## config.mk

```make
export PLATFORM = asap7
export DESIGN_NAME = ctrl_seq_flat
export DESIGN_NICKNAME = d
export VERILOG_FILES = /design/src/rtl/ctrl_seq_if.sv /design/src/rtl/ctrl_seq.sv /design/src/flat_wrapper.sv
export SDC_FILE = /design/constraint.sdc
export NUM_CORES = 1
export LEC_CHECK = 0
export ABC_AREA = 1
export ABC_CLOCK_PERIOD_IN_PS = 500
export BUFFER_PORTS_ARGS = -buffer_cell BUFx2_ASAP7_75t_R
export CAP_MARGIN = 20
export CORE_MARGIN = 0.75
export CORE_UTILIZATION = 45
export CORNER = WC
export DETAILED_ROUTE_END_ITERATION = 8
export PLACE_DENSITY = 0.77
export SLEW_MARGIN = 5
export SYNTH_ARGS = -nofsm -noshare
export SYNTH_HDL_FRONTEND = slang
export SYNTH_SLANG_ARGS = --single-unit
```

## constraint.sdc

```tcl
# times in ps, capacitances in fF
create_clock -name CLK -period 500 [get_ports CLK]
set_input_delay 50 -clock CLK [delete_from_list [all_inputs] [get_ports CLK]]
set_output_delay 50 -clock CLK [all_outputs]
set_load 3 [all_outputs]
```

## src/rtl/ctrl_seq_if.sv

```systemverilog
// rtl/ctrl_seq_if.sv - sequencer bus: memory handshakes, ALU flags, datapath selects
interface ctrl_seq_if #(
    parameter int ALUOP_W = 4
);
    logic [31:0]        instr;
    logic               ihit;
    logic               dhit;
    logic               zero;
    logic               negative;
    logic               overflow;
    logic               imemREN;
    logic               dmemREN;
    logic               dmemWEN;
    logic               PCEn;
    logic [1:0]         PCSrc;
    logic               RegWEN;
    logic [1:0]         RegDest;
    logic [1:0]         MemtoReg;
    logic               ExtOp;
    logic               ALUSrc;
    logic [ALUOP_W-1:0] ALUOP;
    logic [31:0]        ir;
    logic               halt;
    logic               timeout;

    modport master (
        input  instr, ihit, dhit, zero, negative, overflow,
        output imemREN, dmemREN, dmemWEN, PCEn, PCSrc, RegWEN, RegDest,
               MemtoReg, ExtOp, ALUSrc, ALUOP, ir, halt, timeout
    );

    modport slave (
        output instr, ihit, dhit, zero, negative, overflow,
        input  imemREN, dmemREN, dmemWEN, PCEn, PCSrc, RegWEN, RegDest,
               MemtoReg, ExtOp, ALUSrc, ALUOP, ir, halt, timeout
    );
endinterface

```

## src/rtl/ctrl_seq.sv

```systemverilog
// rtl/ctrl_seq.sv - multi-cycle FETCH/EXEC/MEM/WB sequencer with memory-wait watchdog
// Define OVF_TRAP_EN to halt on signed overflow of ADD/SUB/ADDI instead of writing back.
module ctrl_seq #(
    parameter int WAIT_MAX = 15,
    parameter int ALUOP_W  = 4
) (
    input  logic       CLK,
    input  logic       nRST,
    ctrl_seq_if.master bus
);
    localparam int CNT_W = $clog2(WAIT_MAX + 1);

    localparam logic [5:0] OP_RTYPE = 6'b000000;
    localparam logic [5:0] OP_J     = 6'b000010;
    localparam logic [5:0] OP_JAL   = 6'b000011;
    localparam logic [5:0] OP_BEQ   = 6'b000100;
    localparam logic [5:0] OP_BNE   = 6'b000101;
    localparam logic [5:0] OP_ADDI  = 6'b001000;
    localparam logic [5:0] OP_ADDIU = 6'b001001;
    localparam logic [5:0] OP_SLTI  = 6'b001010;
    localparam logic [5:0] OP_SLTIU = 6'b001011;
    localparam logic [5:0] OP_ANDI  = 6'b001100;
    localparam logic [5:0] OP_ORI   = 6'b001101;
    localparam logic [5:0] OP_XORI  = 6'b001110;
    localparam logic [5:0] OP_LUI   = 6'b001111;
    localparam logic [5:0] OP_LW    = 6'b100011;
    localparam logic [5:0] OP_SW    = 6'b101011;
    localparam logic [5:0] OP_HALT  = 6'b111111;

    localparam logic [5:0] F_SLL  = 6'b000000;
    localparam logic [5:0] F_SRL  = 6'b000010;
    localparam logic [5:0] F_JR   = 6'b001000;
    localparam logic [5:0] F_ADD  = 6'b100000;
    localparam logic [5:0] F_ADDU = 6'b100001;
    localparam logic [5:0] F_SUB  = 6'b100010;
    localparam logic [5:0] F_SUBU = 6'b100011;
    localparam logic [5:0] F_AND  = 6'b100100;
    localparam logic [5:0] F_OR   = 6'b100101;
    localparam logic [5:0] F_XOR  = 6'b100110;
    localparam logic [5:0] F_NOR  = 6'b100111;
    localparam logic [5:0] F_SLT  = 6'b101010;
    localparam logic [5:0] F_SLTU = 6'b101011;

    localparam logic [ALUOP_W-1:0] ALU_SLL  = ALUOP_W'(0);
    localparam logic [ALUOP_W-1:0] ALU_SRL  = ALUOP_W'(1);
    localparam logic [ALUOP_W-1:0] ALU_ADD  = ALUOP_W'(2);
    localparam logic [ALUOP_W-1:0] ALU_SUB  = ALUOP_W'(3);
    localparam logic [ALUOP_W-1:0] ALU_AND  = ALUOP_W'(4);
    localparam logic [ALUOP_W-1:0] ALU_OR   = ALUOP_W'(5);
    localparam logic [ALUOP_W-1:0] ALU_XOR  = ALUOP_W'(6);
    localparam logic [ALUOP_W-1:0] ALU_NOR  = ALUOP_W'(7);
    localparam logic [ALUOP_W-1:0] ALU_SLT  = ALUOP_W'(8);
    localparam logic [ALUOP_W-1:0] ALU_SLTU = ALUOP_W'(9);

    typedef enum logic [2:0] {S_FETCH, S_EXEC, S_MEM, S_WB, S_HALT} state_t;

    state_t             r_state;
    logic [31:0]        r_ir;
    logic [CNT_W-1:0]   r_cnt;
    logic               r_halt, r_timeout;
    logic               r_regwen, r_pcen;
    logic [1:0]         r_pcsrc, r_regdest, r_memtoreg;
    logic               r_extop, r_alusrc;
    logic [ALUOP_W-1:0] r_aluop;
    logic               r_dren, r_dwen;
    logic               r_wr, r_lw, r_sw, r_beq, r_bne, r_j, r_jal, r_jr, r_hlt, r_ovf_op;

    logic [5:0]         w_op, w_funct;
    logic               w_wr, w_lw, w_sw, w_beq, w_bne, w_j, w_jal, w_jr, w_hlt, w_ovf_op;
    logic [1:0]         w_regdest, w_memtoreg, w_pcsrc_exec;
    logic               w_extop, w_alusrc;
    logic [ALUOP_W-1:0] w_aluop;
    logic               w_cnt_last, w_take, w_ovf_trap;
    logic               w_unused;

    assign w_op    = bus.instr[31:26];
    assign w_funct = bus.instr[5:0];

    // Decode the word being fetched; results are latched alongside ir so they stay
    // stable for the whole instruction. Unlisted opcodes/functs decode to a NOP.
    always_comb begin
        w_wr = 1'b0; w_lw = 1'b0; w_sw = 1'b0; w_beq = 1'b0; w_bne = 1'b0;
        w_j = 1'b0; w_jal = 1'b0; w_jr = 1'b0; w_hlt = 1'b0; w_ovf_op = 1'b0;
        w_regdest = 2'd0; w_memtoreg = 2'd0; w_extop = 1'b0; w_alusrc = 1'b0;
        w_aluop = ALU_SLL;
        case (w_op)
            OP_RTYPE: begin
                w_wr      = 1'b1;
                w_regdest = 2'd1;
                case (w_funct)
                    F_SLL:  w_aluop = ALU_SLL;
                    F_SRL:  w_aluop = ALU_SRL;
                    F_JR:   begin w_wr = 1'b0; w_jr = 1'b1; w_regdest = 2'd0; end
                    F_ADD:  begin w_aluop = ALU_ADD; w_ovf_op = 1'b1; end
                    F_ADDU: w_aluop = ALU_ADD;
                    F_SUB:  begin w_aluop = ALU_SUB; w_ovf_op = 1'b1; end
                    F_SUBU: w_aluop = ALU_SUB;
                    F_AND:  w_aluop = ALU_AND;
                    F_OR:   w_aluop = ALU_OR;
                    F_XOR:  w_aluop = ALU_XOR;
                    F_NOR:  w_aluop = ALU_NOR;
                    F_SLT:  w_aluop = ALU_SLT;
                    F_SLTU: w_aluop = ALU_SLTU;
                    default: begin w_wr = 1'b0; w_regdest = 2'd0; end
                endcase
            end
            OP_J:     w_j = 1'b1;
            OP_JAL:   begin w_jal = 1'b1; w_wr = 1'b1; w_regdest = 2'd2; w_memtoreg = 2'd2; end
            OP_BEQ:   begin w_beq = 1'b1; w_extop = 1'b1; w_aluop = ALU_SUB; end
            OP_BNE:   begin w_bne = 1'b1; w_extop = 1'b1; w_aluop = ALU_SUB; end
            OP_ADDI:  begin w_wr = 1'b1; w_extop = 1'b1; w_alusrc = 1'b1; w_aluop = ALU_ADD; w_ovf_op = 1'b1; end
            OP_ADDIU: begin w_wr = 1'b1; w_extop = 1'b1; w_alusrc = 1'b1; w_aluop = ALU_ADD; end
            OP_SLTI:  begin w_wr = 1'b1; w_extop = 1'b1; w_alusrc = 1'b1; w_aluop = ALU_SLT; end
            OP_SLTIU: begin w_wr = 1'b1; w_extop = 1'b1; w_alusrc = 1'b1; w_aluop = ALU_SLTU; end
            OP_ANDI:  begin w_wr = 1'b1; w_alusrc = 1'b1; w_aluop = ALU_AND; end
            OP_ORI:   begin w_wr = 1'b1; w_alusrc = 1'b1; w_aluop = ALU_OR; end
            OP_XORI:  begin w_wr = 1'b1; w_alusrc = 1'b1; w_aluop = ALU_XOR; end
            OP_LUI:   begin w_wr = 1'b1; w_alusrc = 1'b1; w_memtoreg = 2'd3; end
            OP_LW:    begin w_lw = 1'b1; w_wr = 1'b1; w_extop = 1'b1; w_alusrc = 1'b1; w_memtoreg = 2'd1; w_aluop = ALU_ADD; end
            OP_SW:    begin w_sw = 1'b1; w_extop = 1'b1; w_alusrc = 1'b1; w_aluop = ALU_ADD; end
            OP_HALT:  w_hlt = 1'b1;
            default:  w_wr = 1'b0;
        endcase
    end

    // Timeout fires on the cycle the count would reach WAIT_MAX; a hit that cycle still wins.
    assign w_cnt_last = (r_cnt == CNT_W'(WAIT_MAX - 1));
    assign w_take     = (r_beq & bus.zero) | (r_bne & ~bus.zero);

    always_comb begin
        w_pcsrc_exec = 2'd0;
        if (r_jr)               w_pcsrc_exec = 2'd3;
        else if (r_j || r_jal)  w_pcsrc_exec = 2'd2;
        else if (w_take)        w_pcsrc_exec = 2'd1;
    end

`ifdef OVF_TRAP_EN
    assign w_ovf_trap = r_ovf_op & bus.overflow;
`else
    assign w_ovf_trap = 1'b0;
`endif

    assign w_unused = bus.negative ^ bus.overflow;

    always_ff @(posedge CLK or negedge nRST) begin
        if (!nRST) begin
            r_state <= S_FETCH;   r_ir <= 32'd0;       r_cnt <= '0;
            r_halt <= 1'b0;       r_timeout <= 1'b0;
            r_regwen <= 1'b0;     r_pcen <= 1'b0;      r_pcsrc <= 2'd0;
            r_regdest <= 2'd0;    r_memtoreg <= 2'd0;  r_extop <= 1'b0;
            r_alusrc <= 1'b0;     r_aluop <= '0;       r_dren <= 1'b0;   r_dwen <= 1'b0;
            r_wr <= 1'b0;  r_lw <= 1'b0;  r_sw <= 1'b0;  r_beq <= 1'b0;  r_bne <= 1'b0;
            r_j <= 1'b0;   r_jal <= 1'b0; r_jr <= 1'b0;  r_hlt <= 1'b0;  r_ovf_op <= 1'b0;
        end else begin
            r_regwen <= 1'b0;
            r_pcen   <= 1'b0;
            case (r_state)
                S_FETCH: begin
                    if (bus.ihit) begin
                        r_ir <= bus.instr;
                        r_regdest <= w_regdest; r_memtoreg <= w_memtoreg;
                        r_extop <= w_extop;     r_alusrc <= w_alusrc;   r_aluop <= w_aluop;
                        r_wr <= w_wr;   r_lw <= w_lw;   r_sw <= w_sw;   r_beq <= w_beq;
                        r_bne <= w_bne; r_j <= w_j;     r_jal <= w_jal; r_jr <= w_jr;
                        r_hlt <= w_hlt; r_ovf_op <= w_ovf_op;
                        r_state <= S_EXEC;
                    end else if (w_cnt_last) begin
                        r_halt    <= 1'b1;
                        r_timeout <= 1'b1;
                        r_state   <= S_HALT;
                    end else begin
                        r_cnt <= r_cnt + CNT_W'(1);
                    end
                end
                S_EXEC: begin
                    if (r_hlt || w_ovf_trap) begin
                        r_halt  <= 1'b1;
                        r_state <= S_HALT;
                    end else if (r_lw || r_sw) begin
                        r_cnt   <= '0;
                        r_dren  <= r_lw;
                        r_dwen  <= r_sw;
                        r_state <= S_MEM;
                    end else begin
                        r_pcen   <= 1'b1;
                        r_regwen <= r_wr;
                        r_pcsrc  <= w_pcsrc_exec;
                        r_state  <= S_WB;
                    end
                end
                S_MEM: begin
                    if (bus.dhit) begin
                        r_dren   <= 1'b0;
                        r_dwen   <= 1'b0;
                        r_pcen   <= 1'b1;
                        r_regwen <= r_wr;
                        r_pcsrc  <= 2'd0;
                        r_state  <= S_WB;
                    end else if (w_cnt_last) begin
                        r_dren    <= 1'b0;
                        r_dwen    <= 1'b0;
                        r_halt    <= 1'b1;
                        r_timeout <= 1'b1;
                        r_state   <= S_HALT;
                    end else begin
                        r_cnt <= r_cnt + CNT_W'(1);
                    end
                end
                S_WB: begin
                    r_cnt   <= '0;
                    r_state <= S_FETCH;
                end
                S_HALT:  r_state <= S_HALT;
                default: r_state <= S_FETCH;
            endcase
        end
    end

    // Gated by nRST so the request is low while reset is held yet rises right at release.
    assign bus.imemREN  = nRST & (r_state == S_FETCH);
    assign bus.dmemREN  = r_dren;
    assign bus.dmemWEN  = r_dwen;
    assign bus.PCEn     = r_pcen;
    assign bus.PCSrc    = r_pcsrc;
    assign bus.RegWEN   = r_regwen;
    assign bus.RegDest  = r_regdest;
    assign bus.MemtoReg = r_memtoreg;
    assign bus.ExtOp    = r_extop;
    assign bus.ALUSrc   = r_alusrc;
    assign bus.ALUOP    = r_aluop;
    assign bus.ir       = r_ir;
    assign bus.halt     = r_halt;
    assign bus.timeout  = r_timeout;
endmodule

```

## src/flat_wrapper.sv

```systemverilog
// flat-port wrapper written by rule: the top's interface ports become plain ports
module ctrl_seq_flat 
#(
    parameter int WAIT_MAX = 15,
    parameter int ALUOP_W  = 4
)
  (CLK, nRST, bus_instr, bus_ihit, bus_dhit, bus_zero, bus_negative, bus_overflow, bus_imemREN, bus_dmemREN, bus_dmemWEN, bus_PCEn, bus_PCSrc, bus_RegWEN, bus_RegDest, bus_MemtoReg, bus_ExtOp, bus_ALUSrc, bus_ALUOP, bus_ir, bus_halt, bus_timeout);
  ctrl_seq_if #(.ALUOP_W(ALUOP_W)) bus_i ();
  input  logic CLK;
  input  logic nRST;
  input wire logic [$bits(bus_i.instr)-1:0] bus_instr;
  input wire logic [$bits(bus_i.ihit)-1:0] bus_ihit;
  input wire logic [$bits(bus_i.dhit)-1:0] bus_dhit;
  input wire logic [$bits(bus_i.zero)-1:0] bus_zero;
  input wire logic [$bits(bus_i.negative)-1:0] bus_negative;
  input wire logic [$bits(bus_i.overflow)-1:0] bus_overflow;
  output wire logic [$bits(bus_i.imemREN)-1:0] bus_imemREN;
  output wire logic [$bits(bus_i.dmemREN)-1:0] bus_dmemREN;
  output wire logic [$bits(bus_i.dmemWEN)-1:0] bus_dmemWEN;
  output wire logic [$bits(bus_i.PCEn)-1:0] bus_PCEn;
  output wire logic [$bits(bus_i.PCSrc)-1:0] bus_PCSrc;
  output wire logic [$bits(bus_i.RegWEN)-1:0] bus_RegWEN;
  output wire logic [$bits(bus_i.RegDest)-1:0] bus_RegDest;
  output wire logic [$bits(bus_i.MemtoReg)-1:0] bus_MemtoReg;
  output wire logic [$bits(bus_i.ExtOp)-1:0] bus_ExtOp;
  output wire logic [$bits(bus_i.ALUSrc)-1:0] bus_ALUSrc;
  output wire logic [$bits(bus_i.ALUOP)-1:0] bus_ALUOP;
  output wire logic [$bits(bus_i.ir)-1:0] bus_ir;
  output wire logic [$bits(bus_i.halt)-1:0] bus_halt;
  output wire logic [$bits(bus_i.timeout)-1:0] bus_timeout;
  assign bus_i.instr = bus_instr;
  assign bus_i.ihit = bus_ihit;
  assign bus_i.dhit = bus_dhit;
  assign bus_i.zero = bus_zero;
  assign bus_i.negative = bus_negative;
  assign bus_i.overflow = bus_overflow;
  assign bus_imemREN = bus_i.imemREN;
  assign bus_dmemREN = bus_i.dmemREN;
  assign bus_dmemWEN = bus_i.dmemWEN;
  assign bus_PCEn = bus_i.PCEn;
  assign bus_PCSrc = bus_i.PCSrc;
  assign bus_RegWEN = bus_i.RegWEN;
  assign bus_RegDest = bus_i.RegDest;
  assign bus_MemtoReg = bus_i.MemtoReg;
  assign bus_ExtOp = bus_i.ExtOp;
  assign bus_ALUSrc = bus_i.ALUSrc;
  assign bus_ALUOP = bus_i.ALUOP;
  assign bus_ir = bus_i.ir;
  assign bus_halt = bus_i.halt;
  assign bus_timeout = bus_i.timeout;
  ctrl_seq #(.WAIT_MAX(WAIT_MAX), .ALUOP_W(ALUOP_W)) u_core (.CLK(CLK), .nRST(nRST), .bus(bus_i));
endmodule
```

; After elaboration in Yosys (flattened, before gate mapping)
; Index checks and enable logic that the tools add are counted.
[totals]
ff_bits = 66
input_bits = 39
output_inout_bits = 51
word_cells = 155
[op_classes]
n_addsub = 1
eq_ne = 40
n_mux = 62
bitwise_logic = 5
n_reduce_logical = 23
[ops]
columns = cell, count
row1 = $eq A6 B6 Y1 const B, 13
row2 = $eq A6 B4 Y1 const B, 9
row3 = $pmux W4 S9, 1
row4 = $mux W1, 34
row5 = $pmux W4 S8, 1
row6 = $mux W4, 5
row7 = $reduce_or A10 Y1, 2
row8 = $eq A6 B2 Y1 const B, 3
row9 = $pmux W4 S4, 1
row10 = $eq A6 B3 Y1 const B, 2
row11 = $logic_not A6 Y1, 2
row12 = $mux W3, 4
row13 = $pmux W1 S2, 6
row14 = $pmux W3 S4, 1
row15 = $reduce_and A4 Y1, 3
row16 = $reduce_or A12 Y1, 1
row17 = $mux W2, 5
row18 = $ne A2 B2 Y1 const B, 5
row19 = $pmux W2 S2, 2
row20 = $reduce_or A8 Y1, 1
row21 = $eq A3 B2 Y1 const B, 2
row22 = $pmux W2 S3, 1
row23 = $reduce_or A2 Y1, 3
row24 = $reduce_and A5 Y1, 1
row25 = other kinds (18), 23

; Longest topological paths before layout
; Gate-level depths: netlist of the first run.
[logic_depth]
depth_word = 9
mapped_depth = 8
mapped_depth_nobuf = 8

; Worst setup path before layout of the first run
; Ideal clock, no wire load.
[synth_timing]
path_kind = register to register
from = register u_core.r_state[0]
to = register u_core.r_ir[1] (netlist: u_core.bus.ir[1])
setup_ps = 34.3
t_arrival_ps = 354.2
required_ps = 465.7
setup_slack_ps = 111.5
stages_incl_launch_ff = 7
path_buffers = 2
synth_period_minus_slack_ps = 388.5
cell_sequence = DFFASRHQNx1 > NAND2x2 > NOR3x1 > BUFx4f > BUFx6f > NAND2x1 > OA21x2
[synth_between]
elab_chain_len = 2
[synth_lines]
columns = element, line
row1 = "start, declared", ctrl_seq.sv:57  ; state_t r_state;
row2 = "start signal, assigned", ctrl_seq.sv:147  ; r_state <= S_FETCH; r_ir <= 32'd0; r_cnt <= '0;
row3 = "start signal, assigned", ctrl_seq.sv:166  ; r_state <= S_EXEC;
row4 = "start signal, assigned", ctrl_seq.sv:170  ; r_state <= S_HALT;
row5 = $logic_not A3 Y1, ctrl_seq.sv:157  ; case (r_state)
row6 = $reduce_and A2 Y1 (no line), n/a
row7 = "end signal, assigned", ctrl_seq.sv:160  ; r_ir <= bus.instr;
row8 = "end, declared", ctrl_seq.sv:58  ; logic [31:0] r_ir;
; Every way passes these cells.
; A chain may end at the register's enable or synchronous reset.

; Worst setup path after layout of the first run
[layout_timing]
from = register u_core.r_state[0]
to = output port bus_imemREN
[layout_between]
elab_chain_len = 2
[layout_lines]
columns = element, line
row1 = $logic_not A3 Y1, ctrl_seq.sv:220  ; assign bus.imemREN = nRST & (r_state == S_FETCH);
row2 = $and A1 B1 Y1, ctrl_seq.sv:220
row3 = "end, declared", flat_wrapper.sv:17  ; output wire logic [$bits(bus_i.imemREN)-1:0] bus_imemREN;
; Every way passes these cells.

==> metrics.csv, run 1 <==
metric,value,unit
Area Overhead vs Synth,27.9,%
Lkg Pwr,621,nW
worst-path maximum fanout,5,
adder-cell share of the synthesized area,0,%
CP Launch Type,flip-flop,
asr flop ratio synth,100,%
Synth Cell Area,51.8,µm²
fillcell total,621,
final antenna-violating net count,0,
Worst-path clk slew,31,ps
R2R cell count,6,
worst-margin pin slew,182,ps
total track usage,8.32,%
Min-Delay Path Class,in2reg,
pre-CTS setup slack,73.4,ps
DR iter-0 viols,66,
register area,24.6,µm²
die area,150,µm²
post-route core utilization,58.9,%
fmax,2310,MHz
share of cells above drive strength 1,26.5,%
Die Width,12.2,µm
post-synthesis xor/xnor area fraction,0.309,%
Syn Area/Cell,0.133,µm²
number of CTS-inserted buffers,9,
hold depth,2,
crit path kind,reg2out,
worst path required time,450,ps
Worst setup startpoint,u_core.r_state[0],
"Design Area, Final",66.3,µm²
area occupied by multi-input gates,22.0,µm²
Hold Buf Count CTS,26,
crit share post-route,86.7,%
global-route wire length before repair,1630,µm
Post-Route WL,957,µm
Site Rows,39,
Netlist cell types,30,
latest clock arrival within the worst-skew pair,90,ps
Critical Path Sink Type,output pin,
final std cells w/o fill,652,
Placed Cells,611,
area post-placement,62.6,µm²
grt ovf,0,
TritonCTS Sinks,65,
Max Cap Violations,0,
largest family of logic cells by synthesized area,simple AND/OR/NAND/NOR gates,
compound-cell area share of the yosys netlist,19.0,%
M3 Wirelength,469,µm
via count,3719,
area of the core,113,µm²
# IOs,90,
DR WL M4,87,µm
Remaining DRCs,0,
Critical Path AT,384,ps
CTS max path bufs,2,
post_cts resized,0,
maximum VDD drop,4.45,mV
sequential fraction of the synthesis area,47.5,%
Placer Congestion,0.520,
Routed M2 length,351,µm
router iterations before antenna repair,4,
final-report setup violation count,0,
Worst R2R Start,u_core.r_state[0],
Die Y,12.2,µm
Final min period,434,ps
Root Driver,BUFx4,
via density per instance,5.70,
sum of negative setup slack,0,ps
antenna fix cells,0,
final hold vios,0,
hold wc startpoint,bus_instr[2],
vias in the first global route,3766,
Syn Inst Count,390,
postcts setup bufs,0,
clock skew,5.73,ps
post-DP HPWL,727,µm
Max Slew Vio Count,0,
PD cells,8730,mW/mm²
dominant synthesized flop cell,DFFASRHQNx1,
htree depth,3,
status,"complete, no violations",
largest net degree at the start of global routing,47,
synthesis-stage register bit count,65,
post-route setup slack,66.3,ps
Rel. slew slack,43.1,%
Yosys Warn Count,1,
IO Port Bufs,87,
routed len/inst,1.47,µm
simple-gate area share of the yosys netlist,23.1,%
CTS tree,built,
Initial Util,46.0,%
unrepaired setup endpoints after global routing,false,
Final nets,609,
## per-stage QoR
step / total power [mW] / hold WS, ps
final: 0.579 / 7.39
after global routing: 0.604 / 0.383
after CTS: 0.584 / 3.69
after detailed placement: 0.489 / 73.2
after global placement: 0.485 / 72.5
after floorplan: 0.423 / 21.8
## worst max-delay path, stage by stage, from the launching register on
cell and delay (ps):
DFFASRHQNx1 127, NAND2x2 57, NOR2x2 36, AND2x2 38
BUFx2 36
## Yosys cell counts (all sizes together), types with 3 or more instances
cell,number,share of area (%)
AO22,3,0.82
AO21,43,7.3
OR3,8,1.3
OA21,4,0.79
NAND2,34,6.0
AND3,9,1.5
BUF,13,2.4
AND2,7,1.2
AOI21,8,1.8
NOR2,58,10
OAI22,4,1.1
DFFASRHQN,65,48
AOI22,4,1.1
AND4,4,0.79
OAI21,23,5.2
NAND3,4,1.2
INV,90,7.6
## sequential cells by signal, indices dropped and copies added (netlist names)
signal,cells
u_core.r_lw,1
u_core.bus.PCSrc,2
u_core.r_wr,1
u_core.bus.dmemREN,1
u_core.bus.ir,32
u_core.r_beq,1
u_core.bus.dmemWEN,1
u_core.bus.RegWEN,1
u_core.bus.ALUSrc,1
u_core.bus.ExtOp,1
u_core.r_hlt,1
u_core.r_cnt,4
u_core.bus.MemtoReg,2
u_core.bus.PCEn,1
u_core.bus.halt,1
u_core.r_jr,1
u_core.bus.ALUOP,4
u_core.r_sw,1
u_core.r_bne,1
u_core.bus.RegDest,2
u_core.r_state,3
u_core.r_j,1
u_core.bus.timeout,1
## where the power goes
group / switching [mW] / internal [mW] / total, mW
Combinational: 0.169 / 0.116 / 0.285
Clock: 0.0404 / 0.0509 / 0.0913
Sequential: 0.0316 / 0.171 / 0.203
Total: 0.241 / 0.338 / 0.579
## per-layer routing
metal	global-route usage, %	share of wire, %	up-vias
M7	0	0	-
M6	0	0	0
M5	3.96	5.1	0
M4	2.49	9.1	55
M3	16.8	49	198
M2	17.7	37	1961
M1	-	-	1505
## cells in the final DEF, fill, tap and decap left out
cell         instances
NAND2x2              2
AO21x1              43
OAI21x1             23
INVx3                1
NOR3x1               2
AOI22x1              4
BUFx8                2
AO22x2               2
INVx1               89
NAND2x1             32
OA21x2               4
AND3x1               9
INVx2                1
DFFASRHQNx1         65
AOI211x1             2
AND2x2               7
AO22x1               1
OR4x1                2
BUFx2              115
TIEHIx1             65
BUFx4                9
BUFx10               2
NAND3x1              4
AOI21x1              8
NOR2x1              56
BUFx6f               2
XOR2x2               1
AND4x1               4
OR3x1                8
NOR2x2               2
OAI22x1              4
BUFx3                2
AO221x1              1
## cell families (layout without fill, tap and decap cells)
family          Yosys count  after routing
compound gates           92             92
other cells               1             65
buf+inv                 103            223
flops                    65             65
simple gates            128            128
xor+xnor                  1              1
## area by class of cell
cell class,count,share of cell area (%)
clock buffer,14,2.64
sequential,65,37.2
multi-input combinational,221,33.2
tap,78,3.43
tie,65,4.29
timing repair buffer,118,13.2
inverter,90,5.96
clock inverter,1,0.110
## path summary, 6_finish.rpt
check | endpoint | slack [ps]
min reg2reg | u_core.bus.PCSrc[0] | 83
max reg2reg | u_core.bus.RegDest[0] | 74
min | u_core.bus.ir[2] | 7
max | bus_imemREN | 66
min in group asynchronous | u_core.r_cnt[3] | 36
max in group asynchronous | u_core.bus.ir[29] | 414
No activity file was read; power rests on OpenSTA's default activity.
==> run 2, diff against run 1 <==
CORE_UTILIZATION = 55   (was 45)
PLACE_DENSITY = 0.9   (was 0.77)
==> run 2 against run 1 <==
Critical path type unchanged; wire length rose by 8.5%; flip-flop and latch count is the same; non-clock buffer count increased by 26; die area down 16%; clock power shrank 11%; worst setup slack lost 12 ps; maximum frequency shrank 2.7%; utilization up 15 points.
==> metrics.csv, run 2 (same netlist as run 1, synthesis figures left out) <==
metric,value,unit,change
via count,3965,,+6.6%
worst-margin pin slew,127,ps,-55.4 ps
area of the core,91.3,µm²,-19%
Max Cap Violations,0,,unchanged
global-route wire length before repair,1670,µm,+2.7%
worst path required time,450,ps,about the same
fmax,2240,MHz,-2.7%
Worst-path clk slew,51,ps,+19 ps
area post-placement,62.5,µm²,-0.19%
die area,126,µm²,-16%
Final nets,635,,+4.3%
"Design Area, Final",67.7,µm²,+2.1%
Critical Path Sink Type,output pin,,
share of cells above drive strength 1,29.8,%,+3.3 points
Area Overhead vs Synth,30.5,%,
Top Metal Used,M5,,
Max Slew Vio Count,0,,unchanged
grt ovf,0,,unchanged
Placer Congestion,0.566,,+8.8%
maximum VDD drop,3.45,mV,-22%
largest net degree at the start of global routing,28,,-40%
post-DP HPWL,740,µm,+1.8%
latest clock arrival within the worst-skew pair,95,ps,+6 ps
htree depth,3,,unchanged
CTS tree,built,,
DR WL M4,95,µm,+9.2%
Remaining DRCs,0,,unchanged
Critical Path AT,396,ps,+12 ps
vias in the first global route,3849,,+2.2%
Die Width,11.2,µm,-8.4%
number of CTS-inserted buffers,9,,unchanged
via density per instance,5.91,,+3.6%
clock skew,8.88,ps,+3.15 ps
Rel. slew slack,60.4,%,+17 points
Routed M2 length,345,µm,-1.7%
unrepaired setup endpoints after global routing,false,,
postcts setup bufs,0,,unchanged
"commonest cells after routing, fill and taps aside","BUFx2, INVx1, DFFASRHQNx1, TIEHIx1, NOR2x1",,
Tot Pwr,576,µW,-0.57%
DR iter-0 viols,120,,+82%
status,"complete, no violations",,
"commonest non-fill, non-tap cell in the layout",BUFx2,,
Min-Delay Path Class,in2reg,,
# IOs,90,,unchanged
sum of negative setup slack,0,ps,unchanged
crit share post-route,89.1,%,+2.4 points
crit path kind,reg2out,,
Root Driver,BUFx2,,
Die Y,11.2,µm,-8.4%
final-report setup violation count,0,,unchanged
Site Rows,35,,-10%
M3 Wirelength,550,µm,+17%
CP Launch Type,flip-flop,,
Post-Route WL,1040,µm,+8.5%
total track usage,10.3,%,+2.0 points
IO Port Bufs,87,,unchanged
antenna fix cells,0,,unchanged
Final min period,446,ps,+11.9 ps
Lkg Pwr,641,nW,+3.1%
final antenna-violating net count,0,,unchanged
Initial Util,56.8,%,+11 points
Fin Hold WS,6.51,ps,-0.882 ps
router iterations before antenna repair,4,,unchanged
worst-path maximum fanout,5,,unchanged
CTS max path bufs,2,,unchanged
final hold vios,0,,unchanged
TritonCTS Sinks,65,,unchanged
routed len/inst,1.55,µm,+5.4%
Largest register FFs,32,,unchanged
PD cells,8510,mW/mm²,-2.6%
==> run 2: area by class of cell <==
class / instances / area [µm²]
Tie cell: 65 / 2.84
Clock inverter: 3 / 0.233
Tap cell: 70 / 2.04
Timing Repair Buffer: 144 / 10.6
Fill cell: 434 / 23.7
Sequential cell: 65 / 24.6
Clock buffer: 13 / 1.34
Inverter: 90 / 3.95
Multi-Input combinational cell: 221 / 22.0
==> run 2: where the power goes <==
| part | internal [mW] | switching, mW | total, mW |
|---|---|---|---|
| registers | 0.170 | 0.0327 | 0.203 |
| logic | 0.118 | 0.173 | 0.291 |
| clock network | 0.0374 | 0.0438 | 0.0813 |
==> run 2: what timing repair did <==
item                       CTS  global route
hold endpoints to repair    64            12
gates resized for setup      0             0
setup endpoints to repair    0             0
hold buffers                38            12
==> run 2: worst max-delay path: stages, from the launching register on <==
cell	delay (ps)
DFFASRHQNx1	133
NAND2x2	56
NOR2x2	35
AND2x2	38
BUFx2	37
==> run 2: final timing paths <==
kind,depth (start not counted),startpoint,end,slack (ps)
worst min-delay path,3,bus_instr[13],u_core.bus.ir[13],7
worst max register to register,7,u_core.r_state[0],u_core.r_wr,63
worst min register to register,1,u_core.bus.halt,u_core.bus.halt,81
min in group asynchronous,4,nRST,u_core.r_cnt[3],22
max in group asynchronous,5,nRST,u_core.bus.ir[0],327
worst max-delay path,4,u_core.r_state[0],bus_imemREN,54
==> run 2: per-stage QoR <==
step           setup slack (ps)  std cells  utilization [%]
2_1_floorplan               112        454                -
3_3_place_gp               79.0        605             68.4
3_5_place_dp               72.6        605             68.4
4_1_cts                    54.3        659             73.1
5_1_grt                    36.7        671             74.1
6_report                   54.5        671             74.1
==> run 2: per-layer routing <==
layer	vias up	global-route usage (%)
M7	-	0
M6	0	0
M5	0	3.93
M4	67	2.68
M3	250	21.6
M2	2090	22.2
M1	1558	-
==> run 3, diff against run 2 <==
--- a/config.mk
+++ b/config.mk
@@ -14,4 +14,5 @@
 export CORNER = WC
 export DETAILED_ROUTE_END_ITERATION = 8
+export GPL_ROUTABILITY_DRIVEN = 0
 export PLACE_DENSITY = 0.9
 export SLEW_MARGIN = 5
==> constraint.sdc (replaced) <==
# times in ps, capacitances in fF
create_clock -name CLK -period 500 [get_ports CLK]
set_input_delay 100 -clock CLK [delete_from_list [all_inputs] [get_ports CLK]]
set_output_delay 100 -clock CLK [all_outputs]
set_load 3 [all_outputs]
==> run 3 against run 2 <==
Hold slack improved by 17 ps; first-iteration DRC count decreased by 10%; count of clock-buffer cells in the layout decreased by 1; utilization decreased by 3.4 points; wire length decreased by 7.0%; sequential power about the same; final cell count decreased by 6.6%; register-to-register slack improved by 15 ps; die area unchanged; largest cell class unchanged; final area decreased by 4.6%; critical endpoint unchanged; flip-flop and latch count unchanged.
==> metrics.csv, run 3 (same netlist as run 1, synthesis figures left out) <==
metric,value,unit,change
vias in the first global route,3665,,-4.8%
grt ovf,0,,unchanged
area occupied by multi-input gates,22.0,µm²,unchanged
sum of negative setup slack,0,ps,unchanged
final hold vios,0,,unchanged
Rel. slew slack,39.8,%,-21 points
Max Cap Violations,0,,unchanged
CTS tree,built,,
final antenna-violating net count,0,,unchanged
worst path required time,400,ps,-50 ps
largest net degree at the start of global routing,43,,+54%
area post-placement,62.5,µm²,about the same
Area Overhead vs Synth,24.5,%,
Post-Route WL,965,µm,-7.0%
most used routing layer,M3,,
GR Util M4,3.33,%,+0.65 points
Critical Path Sink Type,output pin,,
Comb power frac,51.0,%,+0.4 points
# IOs,90,,unchanged
TritonCTS Sinks,65,,unchanged
CP Launch Type,flip-flop,,
Max Slew Vio Count,0,,unchanged
latest clock arrival within the worst-skew pair,97,ps,+2 ps
share of cells above drive strength 1,24.2,%,-5.5 points
Critical Path End,bus_imemREN,,
crit share post-route,97.1,%,+8.0 points
Worst-path clk slew,56,ps,+5 ps
routed len/inst,1.54,µm,-0.51%
sw power,248,µW,-0.52%
Initial Util,56.8,%,unchanged
Final nets,592,,-6.8%
global-route wire length before repair,1580,µm,-5.3%
R2R cell count,7,,unchanged
Site Rows,35,,unchanged
router iterations before antenna repair,4,,unchanged
via density per instance,6.03,,+2.1%
antenna fix cells,0,,unchanged
post_cts resized,0,,unchanged
"commonest non-fill, non-tap cell in the layout",BUFx2,,
Sequential Power Share,35.2,%,about the same
Largest register FFs,32,,unchanged
number of CTS-inserted buffers,9,,unchanged
CTS max path bufs,2,,unchanged
worst-path maximum fanout,5,,unchanged
"Design Area, Final",64.6,µm²,-4.6%
worst-margin pin slew,193,ps,+66.0 ps
status,"complete, no violations",,
M2 usage,19.9,%,-2.3 points
maximum VDD drop,2.92,mV,-15%
fmax,2060,MHz,-8.2%
total track usage,9.74,%,-0.54 points
hold wc startpoint,bus_instr[6],,
IO Port Bufs,87,,unchanged
Die Y,11.2,µm,unchanged
via count,3781,,-4.6%
reg2reg end,u_core.r_wr,,
Root Driver,BUFx2,,
clock skew,11.1,ps,+2.18 ps
Remaining DRCs,0,,unchanged
FF-to-FF setup slack,78,ps,+15 ps
Min-Delay Path Class,in2reg,,
PD cells,8880,mW/mm²,+4.3%
Final min period,485,ps,+39.8 ps
die area,126,µm²,unchanged
Worst setup startpoint,u_core.r_state[0],,
htree depth,3,,unchanged
register area,24.6,µm²,unchanged
Critical Path AT,385,ps,-10 ps
post-route setup slack,14.7,ps,-39.8 ps
Worst R2R Start,u_core.r_state[0],,
"commonest cells after routing, fill and taps aside","BUFx2, INVx1, DFFASRHQNx1, TIEHIx1, NOR2x1",,
fillcell total,502,,+16%
DR iter-0 viols,108,,-10%
Lkg Pwr,603,nW,-6.0%
post-DP HPWL,751,µm,+1.4%
pre-CTS setup slack,77.3,ps,+4.69 ps
area of the core,91.3,µm²,unchanged
clock power share,13.8,%,-0.3 points
Die Width,11.2,µm,unchanged
M3 Usage GRT,20.7,%,-0.82 points
crit path kind,reg2out,,
switching share of power,43.2,%,about the same
Tot Pwr,573,µW,-0.47%
Internal Power,325,µW,-0.43%
final-report setup violation count,0,,unchanged
[run 3: changes by cell type in the layout (fill, tap and decap cells not counted), sizes merged]
cell | before | now
BUF | 157 | 113
[run 3: metrics by stage]
step / hold WS [ps] / std cells / util (%)
after detailed placement: 82.4 / 604 / 68.4
final: 23.1 / 627 / 70.7
after CTS: 1.66 / 619 / 70.0
after global routing: 12.3 / 627 / 70.7
after global placement: 81.6 / 604 / 68.4
after floorplan: 71.8 / 454 / -
[run 3: per-layer routing]
layer  wire length (µm)  share of wire, %
M7                    0                 0
M6                    0                 0
M5                   51               5.3
M4                   84               8.7
M3                  508                53
M2                  321                33
[run 3: area by class of cell]
type | instances | share of cell area, %
multi-input cells | 221 | 34.1
tie cells | 65 | 4.40
flip-flops and latches | 65 | 38.2
clock inverters | 3 | 0.407
well taps | 70 | 3.16
inverters | 90 | 6.12
clock buffers | 12 | 1.92
repair buffers | 101 | 11.8
[run 3: power groups by stage]
stage | sequential, mW | clock [mW] | combinational [mW]
floorplan | 0.202 | 0 | 0.222
global placement | 0.205 | 0 | 0.280
CTS | 0.203 | 0.0793 | 0.287
finish | 0.201 | 0.0792 | 0.292
detailed placement | 0.206 | 0 | 0.285
global route | 0.204 | 0.0834 | 0.307
[run 3: how the worst min path moves through the flow]
stage | end | slack [ps] | cells after the start
3_5_place_dp | u_core.bus.halt | 82 | 1
4_1_cts | u_core.r_cnt[2] | 2 | 1
5_1_grt | u_core.bus.ir[6] | 12 | 2
6_report | u_core.bus.ir[6] | 23 | 2
3_3_place_gp | u_core.bus.PCSrc[1] | 82 | 1
2_1_floorplan | u_core.bus.ALUOP[0] | 72 | 0
[run 3: what timing repair did]
item | CTS | global route
hold buffers | 0 | 1
endpoints found under the setup margin | 0 | 1
hold endpoints to repair | 0 | 2
setup buffers | 0 | 7
[run 3: worst max-delay path, cell delays in order, from the launching register on]
cell         delay, ps
DFFASRHQNx1        126
NAND2x2             53
NOR2x2              36
AND2x2              38
BUFx2               37
